`config.mk`:
```
export PLATFORM = asap7
export DESIGN_NAME = control_sequencer_flat
export DESIGN_NICKNAME = d
export VERILOG_FILES = /design/src/rtl/control_sequencer_if.sv /design/src/rtl/control_sequencer.sv /design/src/flat_wrapper.sv
export SDC_FILE = /design/constraint.sdc
export NUM_CORES = 1
export LEC_CHECK = 0
export ABC_CLOCK_PERIOD_IN_PS = 240
export BUFFER_PORTS_ARGS = -buffer_cell BUFx2_ASAP7_75t_R
export CAP_MARGIN = 30
export CORE_UTILIZATION = 42
export CORNER = TC
export DETAILED_ROUTE_END_ITERATION = 8
export PLACE_DENSITY = 0.73
export SLEW_MARGIN = 20
export SYNTH_ARGS = -nofsm -noshare
export SYNTH_HDL_FRONTEND = slang
export SYNTH_SLANG_ARGS = --single-unit
```
`constraint.sdc`:
```
# times in ps, capacitances in fF
create_clock -name clk -period 240 [get_ports clk]
set_input_delay 36 -clock clk [delete_from_list [all_inputs] [get_ports clk]]
set_output_delay 36 -clock clk [all_outputs]
set_load 5 [all_outputs]
```
`src/rtl/control_sequencer_if.sv`:
```
// control_sequencer_if: memory-bus and datapath-control bundle between the
// control sequencer and the datapath/memory.
//   master (sequencer): receives ir, flags, mem_ready; drives the memory
//                       request, address select and all datapath strobes.
//   slave  (datapath):  the mirror image.
// Signals:
//   ir[7:0]        instruction byte from the D bus (valid while ir_we)
//   flags[3:0]     stored ALU flags
//   mem_ready      current memory access completes this cycle
//   mem_rd/mem_wr  memory read / write request
//   addr_dp        0: address = IP, 1: address = DP + byte_sel
//   byte_sel[1:0]  byte lane / DP offset of the current transfer
//   ir_we, ip_inc, swap_p                 IR latch, IP++, IP<->DP swap
//   reg_we[3:0], reg_oe_d[3:0]            one-hot register write / drive
//   alu_op[3:0], alu_invert, alu_oe, flags_we
//   halted, bus_error                     status
interface control_sequencer_if;
    logic [7:0] ir;
    logic [3:0] flags;
    logic       mem_ready;
    logic       mem_rd;
    logic       mem_wr;
    logic       addr_dp;
    logic [1:0] byte_sel;
    logic       ir_we;
    logic       ip_inc;
    logic       swap_p;
    logic [3:0] reg_we;
    logic [3:0] reg_oe_d;
    logic [3:0] alu_op;
    logic       alu_invert;
    logic       alu_oe;
    logic       flags_we;
    logic       halted;
    logic       bus_error;

    modport master (
        input  ir, flags, mem_ready,
        output mem_rd, mem_wr, addr_dp, byte_sel, ir_we, ip_inc, swap_p, reg_we, reg_oe_d,
               alu_op, alu_invert, alu_oe, flags_we, halted, bus_error
    );

    modport slave (
        output ir, flags, mem_ready,
        input  mem_rd, mem_wr, addr_dp, byte_sel, ir_we, ip_inc, swap_p, reg_we, reg_oe_d,
               alu_op, alu_invert, alu_oe, flags_we, halted, bus_error
    );
endinterface

```
`src/rtl/control_sequencer.sv`:
```
// control_sequencer: multi-cycle instruction sequencer. Fetches one opcode
// byte over the 8-bit memory bus, executes it in one cycle, and moves
// WORD_BYTES-wide registers one byte per access for LD/ST/LDI. Every memory
// access stalls on mem_ready; an optional watchdog halts with a sticky
// bus_error when an access waits too long. HLT stops until reset.
// Ports:
//   clk  clock, all state changes on posedge
//   rst  synchronous active-high reset; forces every output low this cycle
//   bus  control_sequencer_if.master (memory handshake + datapath strobes)
// Parameters:
//   WORD_BYTES  register width in bytes (1..4)
//   MAX_WAIT    wait cycles per access before bus_error; 0 disables watchdog
module control_sequencer #(
    parameter int unsigned WORD_BYTES = 1,
    parameter int unsigned MAX_WAIT   = 0
) (
    input logic                 clk,
    input logic                 rst,
    control_sequencer_if.master bus
);

    // Counter only needs to reach MAX_WAIT-1: the next wait cycle trips.
    localparam int unsigned      WaitW    = (MAX_WAIT > 1) ? $clog2(MAX_WAIT) : 1;
    localparam logic [1:0]       LastByte = 2'(WORD_BYTES - 1);
    localparam logic [WaitW-1:0] WaitLast = WaitW'(MAX_WAIT - 1);

    typedef enum logic [1:0] {StFetch, StExec, StXfer, StHalt} state_e;

    state_e           state_q, state_d;
    logic [7:0]       ir_q, ir_d;
    logic [1:0]       cnt_q, cnt_d;
    logic [WaitW-1:0] wait_q, wait_d;
    logic             bus_err_q, bus_err_d;

    // Instruction decode of the latched IR
    logic       is_alu, is_st, is_ldi, is_mem, is_jc, is_jmp, is_hlt, jc_taken;
    logic [3:0] dd_onehot;

    assign is_alu    = ~ir_q[7];
    assign is_st     = (ir_q[7:4] == 4'b1001);
    assign is_ldi    = (ir_q[7:4] == 4'b1010);
    assign is_mem    = (ir_q[7:4] == 4'b1000) | is_st | is_ldi;
    assign is_jc     = (ir_q[7:3] == 5'b11000);
    assign is_jmp    = (ir_q[7:3] == 5'b11001);
    assign is_hlt    = (ir_q == 8'hFF);
    assign jc_taken  = bus.flags[ir_q[1:0]] ^ ir_q[2];
    assign dd_onehot = 4'b0001 << ir_q[1:0];

    // Ungated outputs; rst masks them below
    logic       mem_rd, mem_wr, addr_dp, ir_we, ip_inc, swap_p;
    logic       alu_invert, alu_oe, flags_we;
    logic [1:0] byte_sel;
    logic [3:0] reg_we, reg_oe_d, alu_op;

    always_comb begin
        state_d    = state_q;
        ir_d       = ir_q;
        cnt_d      = cnt_q;
        wait_d     = '0;
        bus_err_d  = bus_err_q;
        mem_rd     = 1'b0;
        mem_wr     = 1'b0;
        addr_dp    = 1'b0;
        byte_sel   = 2'd0;
        ir_we      = 1'b0;
        ip_inc     = 1'b0;
        swap_p     = 1'b0;
        reg_we     = 4'd0;
        reg_oe_d   = 4'd0;
        alu_op     = 4'd0;
        alu_invert = 1'b0;
        alu_oe     = 1'b0;
        flags_we   = 1'b0;

        unique case (state_q)
            StFetch: begin
                mem_rd = 1'b1;
                if (bus.mem_ready) begin
                    ir_we   = 1'b1;
                    ip_inc  = 1'b1;
                    ir_d    = bus.ir;
                    state_d = StExec;
                end
            end
            StExec: begin
                cnt_d = 2'd0;
                if (is_alu) begin
                    alu_oe   = 1'b1;
                    flags_we = 1'b1;
                    alu_op   = ir_q[6:3];
                    if (ir_q[2]) begin
                        reg_we     = dd_onehot;
                        alu_invert = 1'b1;
                    end else begin
                        reg_we = 4'b0001;
                    end
                    state_d = StFetch;
                end else if (is_mem) begin
                    state_d = StXfer;
                end else if (is_hlt) begin
                    state_d = StHalt;
                end else begin
                    // Jc, JMP and NOP all return to fetch
                    swap_p  = is_jmp | (is_jc & jc_taken);
                    state_d = StFetch;
                end
            end
            StXfer: begin
                byte_sel = cnt_q;
                addr_dp  = ~is_ldi;
                mem_rd   = ~is_st;
                mem_wr   = is_st;
                if (is_st) begin
                    reg_oe_d = dd_onehot;
                end
                if (bus.mem_ready) begin
                    if (!is_st) begin
                        reg_we = dd_onehot;
                    end
                    ip_inc = is_ldi;
                    if (cnt_q == LastByte) begin
                        cnt_d   = 2'd0;
                        state_d = StFetch;
                    end else begin
                        cnt_d = cnt_q + 2'd1;
                    end
                end
            end
            StHalt: begin
                state_d = StHalt;
            end
            default: begin
                state_d = StFetch;
            end
        endcase

        // Watchdog: only wait cycles count; the last one abandons the access
        if ((MAX_WAIT != 0) && (mem_rd || mem_wr) && !bus.mem_ready) begin
            if (wait_q == WaitLast) begin
                state_d   = StHalt;
                bus_err_d = 1'b1;
            end else begin
                wait_d = wait_q + WaitW'(1);
            end
        end
    end

    always_ff @(posedge clk) begin
        if (rst) begin
            state_q   <= StFetch;
            ir_q      <= 8'd0;
            cnt_q     <= 2'd0;
            wait_q    <= '0;
            bus_err_q <= 1'b0;
        end else begin
            state_q   <= state_d;
            ir_q      <= ir_d;
            cnt_q     <= cnt_d;
            wait_q    <= wait_d;
            bus_err_q <= bus_err_d;
        end
    end

    assign bus.mem_rd     = mem_rd & ~rst;
    assign bus.mem_wr     = mem_wr & ~rst;
    assign bus.addr_dp    = addr_dp & ~rst;
    assign bus.byte_sel   = byte_sel & {2{~rst}};
    assign bus.ir_we      = ir_we & ~rst;
    assign bus.ip_inc     = ip_inc & ~rst;
    assign bus.swap_p     = swap_p & ~rst;
    assign bus.reg_we     = reg_we & {4{~rst}};
    assign bus.reg_oe_d   = reg_oe_d & {4{~rst}};
    assign bus.alu_op     = alu_op & {4{~rst}};
    assign bus.alu_invert = alu_invert & ~rst;
    assign bus.alu_oe     = alu_oe & ~rst;
    assign bus.flags_we   = flags_we & ~rst;
    assign bus.halted     = (state_q == StHalt) & ~rst;
    assign bus.bus_error  = bus_err_q & ~rst;

endmodule

```
`src/flat_wrapper.sv`:
```
// flat-port wrapper written by rule: the top's interface ports become plain ports
module control_sequencer_flat 
#(
    parameter int unsigned WORD_BYTES = 1,
    parameter int unsigned MAX_WAIT   = 0
)
  (clk, rst, bus_ir, bus_flags, bus_mem_ready, bus_mem_rd, bus_mem_wr, bus_addr_dp, bus_byte_sel, bus_ir_we, bus_ip_inc, bus_swap_p, bus_reg_we, bus_reg_oe_d, bus_alu_op, bus_alu_invert, bus_alu_oe, bus_flags_we, bus_halted, bus_bus_error);
  control_sequencer_if bus_i ();
  input logic clk;
  input logic rst;
  input wire logic [$bits(bus_i.ir)-1:0] bus_ir;
  input wire logic [$bits(bus_i.flags)-1:0] bus_flags;
  input wire logic [$bits(bus_i.mem_ready)-1:0] bus_mem_ready;
  output wire logic [$bits(bus_i.mem_rd)-1:0] bus_mem_rd;
  output wire logic [$bits(bus_i.mem_wr)-1:0] bus_mem_wr;
  output wire logic [$bits(bus_i.addr_dp)-1:0] bus_addr_dp;
  output wire logic [$bits(bus_i.byte_sel)-1:0] bus_byte_sel;
  output wire logic [$bits(bus_i.ir_we)-1:0] bus_ir_we;
  output wire logic [$bits(bus_i.ip_inc)-1:0] bus_ip_inc;
  output wire logic [$bits(bus_i.swap_p)-1:0] bus_swap_p;
  output wire logic [$bits(bus_i.reg_we)-1:0] bus_reg_we;
  output wire logic [$bits(bus_i.reg_oe_d)-1:0] bus_reg_oe_d;
  output wire logic [$bits(bus_i.alu_op)-1:0] bus_alu_op;
  output wire logic [$bits(bus_i.alu_invert)-1:0] bus_alu_invert;
  output wire logic [$bits(bus_i.alu_oe)-1:0] bus_alu_oe;
  output wire logic [$bits(bus_i.flags_we)-1:0] bus_flags_we;
  output wire logic [$bits(bus_i.halted)-1:0] bus_halted;
  output wire logic [$bits(bus_i.bus_error)-1:0] bus_bus_error;
  assign bus_i.ir = bus_ir;
  assign bus_i.flags = bus_flags;
  assign bus_i.mem_ready = bus_mem_ready;
  assign bus_mem_rd = bus_i.mem_rd;
  assign bus_mem_wr = bus_i.mem_wr;
  assign bus_addr_dp = bus_i.addr_dp;
  assign bus_byte_sel = bus_i.byte_sel;
  assign bus_ir_we = bus_i.ir_we;
  assign bus_ip_inc = bus_i.ip_inc;
  assign bus_swap_p = bus_i.swap_p;
  assign bus_reg_we = bus_i.reg_we;
  assign bus_reg_oe_d = bus_i.reg_oe_d;
  assign bus_alu_op = bus_i.alu_op;
  assign bus_alu_invert = bus_i.alu_invert;
  assign bus_alu_oe = bus_i.alu_oe;
  assign bus_flags_we = bus_i.flags_we;
  assign bus_halted = bus_i.halted;
  assign bus_bus_error = bus_i.bus_error;
  control_sequencer #(.WORD_BYTES(WORD_BYTES), .MAX_WAIT(MAX_WAIT)) u_core (.clk(clk), .rst(rst), .bus(bus_i));
endmodule
```
==> metrics.md, run 1 <==
| Metric | Value |
|---|---|
| Worst EP arrival | `around 250 ps` |
| Avg Vias per Cell | `6.27` |
| M2 WL | `122 um` |
| Clk sinks | `12` |
| CTS root buffer | `BUFx2` |
| Die H | `about 7.7 um` |
| Routed WL | `~360 um` |
| Synth unique cells | `28` |
| Simple-Gate Fraction of Synth Area | `0.362` |
| CTS tree | `built` |
| Area growth from synthesis to layout | `51.6%` |
| Drt wl/cell | `~1.6 um` |
| Setup Viol. Count Final | `24` |
| Layout net count | `between 150 and 200` |
| Register area share after synthesis | `0.252` |
| Fillers | `between 150 and 200` |
| Synth warnings | `1` |
| Req. time, crit path | `~200 ps` |
| Final Core Density | `0.687` |
| Synth Net Count | `roughly 140` |
| Total core area | `between 30 and 40 um2` |
| Yosys reg bits | `12` |
| Relative slew slack | `0.837` |
| WL M4 | `36 um` |
| Worst-path fanout max | `6` |
| Routed Antenna Nets | `0` |
| Worst-skew pair later-pin latency | `just over 40 ps` |
| Syn avg cell area | `~0.11 um2` |
| Grt ovf | `0` |
| Starting Density | `0.453` |
| Fraction of synthesized cell area in xor and xnor cells | `0.0116` |
| N_diodes | `0` |
| CP Capture Type | `output port` |
| Number of buffers created by CTS | `3` |
| Status | `complete, but fails checks` |
| I/O pin count | `40` |
| FF-to-FF End | `u_core.ir_q[4]$_SDFFE_PP0P_` |
| PnR worst setup slack | `-46.4 ps` |
| Cells after Synth | `about 130` |
| Post-synth top area share | `0.252` |
| Register area | `around 3.5 um2` |
| Cell with the most instances after synthesis | `AND3x1` |
| I/O Buffers | `38` |
| FP Rows | `20` |
| Compound-Gate Fraction of Synth Area | `0.248` |
| Max-slew violations | `0` |
| DIE WIDTH | `7.75 um` |
| RD Place Congestion | `0.468` |
| Post-Syn Area | `about 14 um2` |
| Largest family of logic cells by synthesized area | `simple AND/OR/NAND/NOR gates` |
| M3 WL | `187 um` |
| FFs w/ async S/R, synth | `0` |
| Clock-pin transition on the worst setup and hold timing paths | `~22 ps` |
| Leading area contributor after synthesis | `DFFHQNx1` |
| Global-route wire length before repair | `604 um` |
| Crit path launch | `u_core.state_q[1]$_SDFFE_PP0P_` |
| Via count | `~1400` |
| Final period utilization | `1.19` |
| Failing checks | `negative setup slack` |
| Largest net degree at the start of global routing | `15` |
| Final setup TNS | `-737 ps` |
| Post-synthesis adder-cell area fraction | `0` |
| GRT Overall Usage | `0.0778` |
| Unrepaired setup endpoints after global routing | `true` |
| Initial DRC Count | `22` |
| Area of the multi-input gates | `~9.0 um2` |
| DRT Pass-1 Iters | `2` |
| Top FF cell, synth | `DFFHQNx1` |
| Design area | `~21 um2` |
| DP HPWL | `between 200 and 300 um` |
| PwrDens | `between 7000 and 8000 nW/um2` |
| Die ar. | `between 50 and 60 um2` |
| Min Clock Period, post-route | `approximately 290 ps` |
| Share of post-route cells with drive strength above 1 | `0.577` |
| Reg-to-reg setup timing slack | `about 7.4 ps` |
| Hold WC Path Type | `in2reg` |
| CP Capture Point | `bus_reg_oe_d[2]` |
| Leak pwr | `approximately 0.024 uW` |
| Worst-margin pin slew | `roughly 52 ps` |
| Final Hold Fails | `0` |
| Clock buffer depth | `2` |
| Max_cap viols | `0` |
| Fmax | `3490 MHz` |
| Max rail drop VDD | `around 5.3 mV` |
| Post-synth top cells | `AND3x1, INVx1, DFFHQNx1, OA211x2, BUFx2` |
| Worst r2r path cells | `6` |
| Deepest level of the CTS H-tree | `1` |
| DP Area | `roughly 19 um2` |
| Reg-to-reg startpoint | `u_core.state_q[1]$_SDFFE_PP0P_` |
| CP Launch Type | `flip-flop` |
| Top cells by area, synth | `DFFHQNx1, AND3x1, OA211x2` |
| Vias in the first global route | `1361` |
| WS Path Type | `reg2out` |
| Worst clock skew | `around 2.4 ps` |
| Pre-CTS setup slack | `-5.29 ps` |
| Hold bufs inserted after CTS | `0` |
| # DRC | `0` |
[where the power goes]
part | internal [uW] | switching, uW
clock | 12.9 | 18.5
combinational | 30.9 | 29.2
sequential | 63.3 | 3.53
[worst max-delay path: stages, from the launching register on]
cell      delay (ps)
DFFHQNx1          71
OR5x1             65
NOR3x2            22
AND3x2            31
BUFx6f            19
[per-stage QoR]
step | std cells | power (uW) | hold WS, ps
CTS | 222 | 157 | 25.0
global route | 222 | 163 | 23.6
global placement | 213 | 121 | 71.7
detailed placement | 213 | 122 | 72.0
floorplan | 126 | 107 | 55.4
finish | 222 | 159 | 25.3
[flip-flops by register name, indices dropped and copies added (netlist names)]
name / flops
u_core.cnt_q: 2
u_core.ir_q: 8
u_core.state_q: 2
[cell usage in the layout, fill, tap and decap left out, drive strengths merged]
cell type   n
BUF        68
AND3       21
INV        16
OA211      12
DFFHQN     12
AO21        9
OR4         6
AND4        6
OA21        5
AND2        5
NOR2        5
NAND2       4
OR3         2
AOI21       2
AO32        1
XOR2        1
AO22        1
OR5         1
NOR3        1
AOI22       1
OR2         1
OAI21       1
TIELO       1
[layout make-up]
class | instances | share of cell area
Clock buffer | 3 | 0.0104
Tie cell | 1 | 0.00208
Sequential cell | 12 | 0.166
Timing Repair Buffer | 65 | 0.302
Multi-Input combinational cell | 85 | 0.427
Inverter | 16 | 0.0361
Tap cell | 40 | 0.0555
[how the worst min path moves through the flow]
stage / endpoint / depth (start not counted) / slack [ps] / start
after detailed placement: u_core.ir_q[6]$_SDFFE_PP0P_ / 2 / 72 / bus_ir[6]
final: u_core.ir_q[2]$_SDFFE_PP0P_ / 2 / 25 / bus_ir[2]
after global placement: u_core.ir_q[6]$_SDFFE_PP0P_ / 2 / 72 / bus_ir[6]
after CTS: u_core.ir_q[2]$_SDFFE_PP0P_ / 2 / 25 / bus_ir[2]
after global routing: u_core.ir_q[2]$_SDFFE_PP0P_ / 2 / 24 / bus_ir[2]
after floorplan: u_core.ir_q[0]$_SDFFE_PP0P_ / 1 / 55 / bus_ir[0]
[layer usage]
| metal | global-route usage | vias to the layer above | share of wire |
|---|---|---|---|
| M7 | 0 | - | 0 |
| M6 | 0 | 0 | 0 |
| M5 | 0.0215 | 0 | 0.039 |
| M4 | 0.0336 | 23 | 0.10 |
| M3 | 0.173 | 83 | 0.52 |
| M2 | 0.148 | 726 | 0.34 |
| M1 | - | 559 | - |
[cell families (layout without fill, tap and decap cells)]
family,after synthesis,after routing
other,1,1
buffers and inverters,28,84
AND/OR/NAND/NOR,52,52
flip-flops,12,12
XOR/XNOR,1,1
AO/OA/AOI/OAI,32,32
[repair_timing]
item,CTS,global route
setup endpoints to repair,24,24
setup buffers,6,2
resized for setup,52,5
pin swaps,10,4
Power figures use the tool's default switching activity.
==> run 2, diff against run 1 <==
- CORE_UTILIZATION: 42 -> 50
- PLACE_DENSITY: 0.73 -> 0.84
==> run 2 against run 1 <==
  * Setup slack worse by 4.5 ps
  * Non-clock buffer count is 9 higher
  * The run still ends with negative setup slack unresolved
  * Core utilization rose by 15 points
  * Final cell count grew 4.1%
  * Maximum frequency shrank 1.5%
  * Hold slack worse by 5.0 ps
  * Clock-buffer cell count up 1
  * Critical endpoint is now bus_reg_we[1]
  * Critical path type unchanged
  * Combinational power up 16%
  * Design area up 7.3%
  * Sequential power about the same
  * First-iteration DRC count increased by 130%
  * Flip-flop and latch count did not move
==> metrics.md, run 2 (same netlist as run 1, synthesis figures left out) <==
| Metric | Value |
|---|---|
| Worst-margin pin slew | `around 63 ps` |
| CTS tree | `built` |
| Die H | `roughly 7.3 um` |
| GRT Overall Usage | `0.0914` |
| Area of the multi-input gates | `9.13 um2` |
| Fillers | `121` |
| Avg Vias per Cell | `roughly 6.6` |
| Delay of the slowest critical-path stage | `roughly 70 ps` |
| M2 WL | `around 140 um` |
| Share of post-route cells with drive strength above 1 | `0.601` |
| Total core area | `26.9 um2` |
| Routed Antenna Nets | `0` |
| Drt wl/cell | `between 1.5 and 2 um` |
| WL M4 | `roughly 46 um` |
| Deepest level of the CTS H-tree | `1` |
| Clock buffer depth | `2` |
| Most frequent cells in the layout | `BUFx3, BUFx6f, AND3x1, BUFx2, INVx1` |
| CP Launch Type | `flip-flop` |
| Relative slew slack | `0.804` |
| Leak pwr | `0.0264 uW` |
| Area growth from synthesis to layout | `62.7%` |
| WS Path Type | `reg2out` |
| Clk sinks | `12` |
| Register area | `~3.5 um2` |
| Status | `complete, but fails checks` |
| I/O pin count | `40` |
| PwrDens | `~8000 nW/um2` |
| N_diodes | `0` |
| DIE WIDTH | `just over 7 um` |
| Max_cap viols | `0` |
| Largest register FFs | `8` |
| Unrepaired setup endpoints after global routing | `true` |
| Worst r2r path cells | `8` |
| Layout net count | `approximately 210` |
| Die ar. | `52.8 um2` |
| I/O Buffers | `38` |
| Final period utilization | `1.21` |
| RD Place Congestion | `between 0.4 and 0.5` |
| Fmax | `about 3400 MHz` |
| DP Area | `between 15 and 20 um2` |
| Worst clock skew | `4.62 ps` |
| CP Cell Sequence | `INVx3, AND3x4, AO32x1, AND4x2, BUFx6f` |
| CP max-delay cell | `DFFHQNx1` |
| Starting Density | `0.516` |
| Req. time, crit path | `~200 ps` |
| Via count | `approximately 1500` |
| Largest net degree at the start of global routing | `13` |
| Largest registers | `u_core.ir_q x8, u_core.cnt_q x2, u_core.state_q x2` |
| FP Rows | `19` |
| Number of buffers created by CTS | `3` |
| PnR worst setup slack | `-50.9 ps` |
| Final Hold Fails | `0` |
| Setup Viol. Count Final | `27` |
| Hold bufs inserted after CTS | `0` |
| Min Clock Period, post-route | `between 200 and 300 ps` |
| Failing checks | `negative setup slack` |
| Worst-skew pair later-pin latency | `roughly 44 ps` |
| Leading cell type in the layout, fill and taps excluded | `BUFx3` |
| Global-route wire length before repair | `around 620 um` |
| CP Capture Type | `output port` |
| Initial DRC Count | `between 50 and 60` |
| Max-slew violations | `0` |
| M3 WL | `roughly 230 um` |
| Hold WS | `20.2 ps` |
| Clock-pin transition on the worst setup and hold timing paths | `approximately 28 ps` |
| Design area | `between 20 and 25 um2` |
| Worst-path fanout max | `4` |
| Routed WL | `about 430 um` |
| Worst EP arrival | `approximately 250 ps` |
| CTS root buffer | `BUFx2` |
| Crit-path leading delay family | `simple AND/OR/NAND/NOR gates` |
| Top reg by flops | `u_core.ir_q` |
| Max rail drop VDD | `roughly 5.0 mV` |
| Hold WC Path Type | `in2reg` |
| Crit path depth | `5` |
| Hold depth | `2` |
| # DRC | `0` |
| WP buf/inv | `2` |
| DP HPWL | `approximately 280 um` |
| Grt ovf | `0` |
| Vias in the first global route | `between 1000 and 1500` |
| DRT Pass-1 Iters | `2` |
run 2: cell types whose count changed in the layout (fill, tap and decap cells not counted), sizes merged:
| cell | delta |
|---|---|
| NAND2 | +1 |
| BUF | +10 |
run 2: layout make-up:
cell class | instances | area share
clock buffers | 4 | 0.0149
inverters | 16 | 0.0336
multi-input cells | 86 | 0.405
flip-flops and latches | 12 | 0.156
well taps | 38 | 0.0491
tie cells | 1 | 0.00194
repair buffers | 74 | 0.340
run 2: metal layers:
layer  track usage  vias to the layer above  part of all wire
M7               0                        -                 0
M6               0                        0                 0
M5          0.0274                        0             0.035
M4          0.0301                       25              0.11
M3           0.212                      130              0.53
M2           0.170                      783              0.32
M1               -                      580                 -
run 2: power breakdown:
group	switching, uW	total [uW]	leakage [uW]	internal, uW
combinational	32.0	69.7	0.0233	37.6
sequential	3.61	66.8	0.00275	63.2
clock	22.8	43.2	0.000341	20.4
total	58.4	180	0.0264	121
run 2: repair_timing:
| action | CTS | global route |
|---|---|---|
| endpoints found under the setup margin | 24 | 28 |
| resized for setup | 51 | 17 |
| pin swaps | 11 | 12 |
| cloned | 0 | 1 |
| setup buffers | 7 | 7 |
run 2: worst paths after layout:
path,start,endpoint,slack [ps]
worst max-delay path,u_core.state_q[0]$_SDFFE_PP0P_,bus_reg_we[1],-51
worst min-delay path,bus_ir[3],u_core.ir_q[3]$_SDFFE_PP0P_,20
worst max register to register,u_core.state_q[0]$_SDFFE_PP0P_,u_core.cnt_q[0]$_SDFFE_PP0P_,-6
worst min register to register,u_core.state_q[0]$_SDFFE_PP0P_,u_core.state_q[0]$_SDFFE_PP0P_,99
run 2: per-stage QoR:
step / util / power, uW / TNS [ps] / instances / setup slack, ps
2_1_floorplan: - / 107 / -7.28 / 126 / -2.43
3_3_place_gp: 0.705 / 122 / -14.7 / 213 / -4.95
3_5_place_dp: 0.705 / 122 / -25.2 / 213 / -8.14
4_1_cts: 0.787 / 170 / -826 / 224 / -51.9
5_1_grt: 0.839 / 184 / -1122 / 231 / -56.9
6_report: 0.839 / 180 / -961 / 231 / -50.9
==> run 3, diff against run 2 <==
- ABC_AREA: unset -> 1
- CORE_UTILIZATION: 50 -> 51
==> run 3 against run 2 <==
  * The flow still finishes with violations (negative setup slack)
  * Design area increased by 2.1%
  * Via count decreased by 3.4%
  * Critical endpoint is now bus_reg_we[2]
  * Largest power group unchanged
  * Synthesized area increased by 10%
==> metrics.md, run 3 <==
| Metric | Value |
|---|---|
| Internal power | `122 uW` |
| Clk sinks | `12` |
| Min-delay src | `bus_ir[7]` |
| Status | `complete, but fails checks` |
| Area growth from synthesis to layout | `50.8%` |
| GRT Overall Usage | `0.0859` |
| Post-synth top cells | `INVx1, NOR2x1, NAND2x1, AND3x1, DFFHQNx1` |
| Avg Vias per Cell | `about 5.9` |
| Share of post-route cells with drive strength above 1 | `0.555` |
| Global-route wire length before repair | `631 um` |
| Layout net count | `between 200 and 250` |
| Initial DRC Count | `16` |
| Cells after Synth | `between 100 and 150` |
| WS Path Type | `reg2out` |
| Flop pwr share | `0.368` |
| Max-slew violations | `0` |
| DP HPWL | `approximately 290 um` |
| Most frequent cells in the layout | `BUFx3, BUFx2, INVx1, NOR2x1, NAND2x1` |
| Number of instances in the placed design | `around 230` |
| Net Sw Power | `between 70 and 80 uW` |
| Relative slew slack | `0.841` |
| Routed Antenna Nets | `0` |
| CP Cell Sequence | `INVx4, NOR2x2, NAND2x2, AOI21x1, OAI21x1, NOR2x1, BUFx3` |
| Post-Syn Area | `15.3 um2` |
| Grt ovf | `0` |
| Synth unique cells | `25` |
| Setup Viol. Count Final | `25` |
| Deepest level of the CTS H-tree | `1` |
| DIE WIDTH | `7.47 um` |
| Hold WC Path Type | `in2reg` |
| Worst EP arrival | `around 250 ps` |
| CP max-delay cell | `DFFHQNx2` |
| Top cells by area, synth | `DFFHQNx1, NOR2x1, NAND2x1` |
| Die H | `7.47 um` |
| Largest register FFs | `8` |
| Leading area contributor after synthesis | `DFFHQNx1` |
| CTS tree | `built` |
| Clock Power Share | `0.192` |
| Starting Density | `0.551` |
| Crit-path leading delay family | `flip-flops` |
| Drt wl/cell | `~1.6 um` |
| Syn avg cell area | `around 0.11 um2` |
| Worst-skew pair later-pin latency | `between 40 and 50 ps` |
| Routed WL | `approximately 400 um` |
| Reg-to-reg startpoint | `u_core.state_q[1]$_SDFFE_PP0P_` |
| Final Hold Fails | `0` |
| N_diodes | `0` |
| Post-synth top area share | `0.229` |
| Leading cell type in the layout, fill and taps excluded | `BUFx3` |
| FP Rows | `19` |
| FFs w/ async S/R, synth | `0` |
| PnR worst setup slack | `-43.3 ps` |
| Total core area | `between 20 and 30 um2` |
| Via count | `roughly 1500` |
| Final period utilization | `1.18` |
| Worst clock skew | `around 2.2 ps` |
| Synth Net Count | `156` |
| CP Capture Type | `output port` |
| Clock buffer depth | `2` |
| Register area share after synthesis | `0.229` |
| Req. time, crit path | `~200 ps` |
| Top reg by flops | `u_core.ir_q` |
| Yosys reg bits | `12` |
| CP Launch Type | `flip-flop` |
| Largest net degree at the start of global routing | `15` |
| Fmax | `between 3000 and 4000 MHz` |
| Hold bufs inserted after CTS | `0` |
| Max rail drop VDD | `slightly above 4 mV` |
| Leak pwr | `between 0.02 and 0.025 uW` |
| Worst-margin pin slew | `between 50 and 60 ps` |
| DRT Pass-1 Iters | `2` |
| Synth warnings | `1` |
| Number of buffers created by CTS | `3` |
| Delay of the slowest critical-path stage | `approximately 74 ps` |
| Switch share | `0.370` |
| Min Clock Period, post-route | `283 ps` |
| Die ar. | `55.8 um2` |
| Clock-pin transition on the worst setup and hold timing paths | `about 23 ps` |
| WP buf/inv | `2` |
| Hold Path End | `u_core.ir_q[7]$_SDFFE_PP0P_` |
| Failing checks | `negative setup slack` |
| Worst r2r path cells | `9` |
| Worst-path fanout max | `5` |
| Non-filler instance count after layout | `around 250` |
| Final setup TNS | `-735 ps` |
| # DRC | `0` |
| Unrepaired setup endpoints after global routing | `true` |
| Comb pwr share | `0.441` |
| Largest registers | `u_core.ir_q x8, u_core.cnt_q x2, u_core.state_q x2` |
| I/O pin count | `40` |
| FF-to-FF End | `u_core.state_q[1]$_SDFFE_PP0P_` |
| Reg-to-reg setup timing slack | `-0.8 ps` |
| Top FF cell, synth | `DFFHQNx1` |
| Cell with the most instances after synthesis | `INVx1` |
| Vias in the first global route | `roughly 1500` |
| I/O Buffers | `38` |
| Max_cap viols | `0` |
| CTS root buffer | `BUFx2` |
| RD Place Congestion | `roughly 0.5` |
| PwrDens | `8440 nW/um2` |
| Hold depth | `3` |
==> run 3: changes by cell type in the layout (fill, tap and decap cells not counted), moves of 4 or more <==
| cell | before | now |
|---|---|---|
| NOR2x2 | 0 | 6 |
| AND3x1 | 17 | 13 |
| OAI21x1 | 1 | 6 |
| AND2x2 | 3 | 7 |
| AO21x1 | 9 | 4 |
| NOR2x1 | 5 | 16 |
| OR4x1 | 6 | 0 |
| NAND2x1 | 2 | 15 |
| BUFx2 | 17 | 30 |
| AOI21x1 | 2 | 8 |
| BUFx6f | 18 | 12 |
| OA211x2 | 12 | 7 |
| BUFx3 | 40 | 34 |
==> run 3: tightest hold or removal path, delay by kind of cell <==
family | cells | cell delay [ps]
AOI/OAI and AO/OA | 1 | 19
buffers and inverters | 1 | 15
and+or+nand+nor | 1 | 18
==> run 3: through the flow <==
stage               power [uW]  hold WS (ps)  cell area, um2   util  worst slack (ps)
finish                     194          29.5            23.0  0.831             -43.3
global placement           143          70.5            20.0  0.724             -3.45
detailed placement         145          73.7            20.0  0.724             -8.65
CTS                        188          30.5            22.1  0.799             -41.2
global route               199          29.3            23.0  0.831             -53.1
floorplan                  128          54.5            15.3      -            -0.702
==> run 3: cells by family after synthesis <==
group,after synthesis,synth area share
AO/OA/AOI/OAI,30,0.225
buffers and inverters,31,0.129
flip-flops,12,0.229
other,1,0.00287
AND/OR/NAND/NOR,67,0.414
==> run 3: layout make-up <==
class	count	area, um2
inverter	23	1.20
timing repair buffer	72	6.62
sequential	12	3.51
multi-input combinational	97	10.2
tie	1	0.0437
fill	117	4.68
clock buffer	4	0.292
tap	38	1.11
==> run 3: power by group through the flow <==
stage / Clock (uW) / Combinational [uW] / Sequential [uW]
6_report: 37.3 / 85.6 / 71.4
5_1_grt: 39.0 / 88.4 / 71.7
4_1_cts: 36.8 / 80.0 / 71.2
3_5_place_dp: 0 / 71.4 / 73.2
3_3_place_gp: 0 / 69.7 / 73.0
2_1_floorplan: 0 / 53.7 / 74.0
==> run 3: how the worst max path moves through the flow <==
stage / from / to / slack (ps) / cells after the start
2_1_floorplan: u_core.ir_q[5]$_SDFFE_PP0P_ / bus_reg_oe_d[1] / -0.7 / 5
3_3_place_gp: u_core.state_q[1]$_SDFFE_PP0P_ / bus_alu_invert / -3 / 4
3_5_place_dp: u_core.state_q[1]$_SDFFE_PP0P_ / bus_alu_op[2] / -9 / 4
4_1_cts: u_core.state_q[0]$_SDFFE_PP0P_ / bus_reg_we[2] / -41 / 7
6_report: u_core.state_q[0]$_SDFFE_PP0P_ / bus_reg_we[2] / -43 / 7
5_1_grt: u_core.state_q[0]$_SDFFE_PP0P_ / bus_reg_we[2] / -53 / 7
==> run 3: timing repair <==
| item | CTS | global route |
|---|---|---|
| setup buffers | 11 | 5 |
| setup endpoints to repair | 23 | 24 |
| pin swaps | 6 | 7 |
| gates resized for setup | 27 | 14 |
==> run 3: routing by layer <==
layer | wire length, um | track usage | share of wire
M2 | 137 | 0.171 | 0.34
M6 | 0 | 0 | 0
M5 | 18 | 0.0362 | 0.045
M7 | 0 | 0 | 0
M4 | 36 | 0.0181 | 0.090
M3 | 206 | 0.189 | 0.52
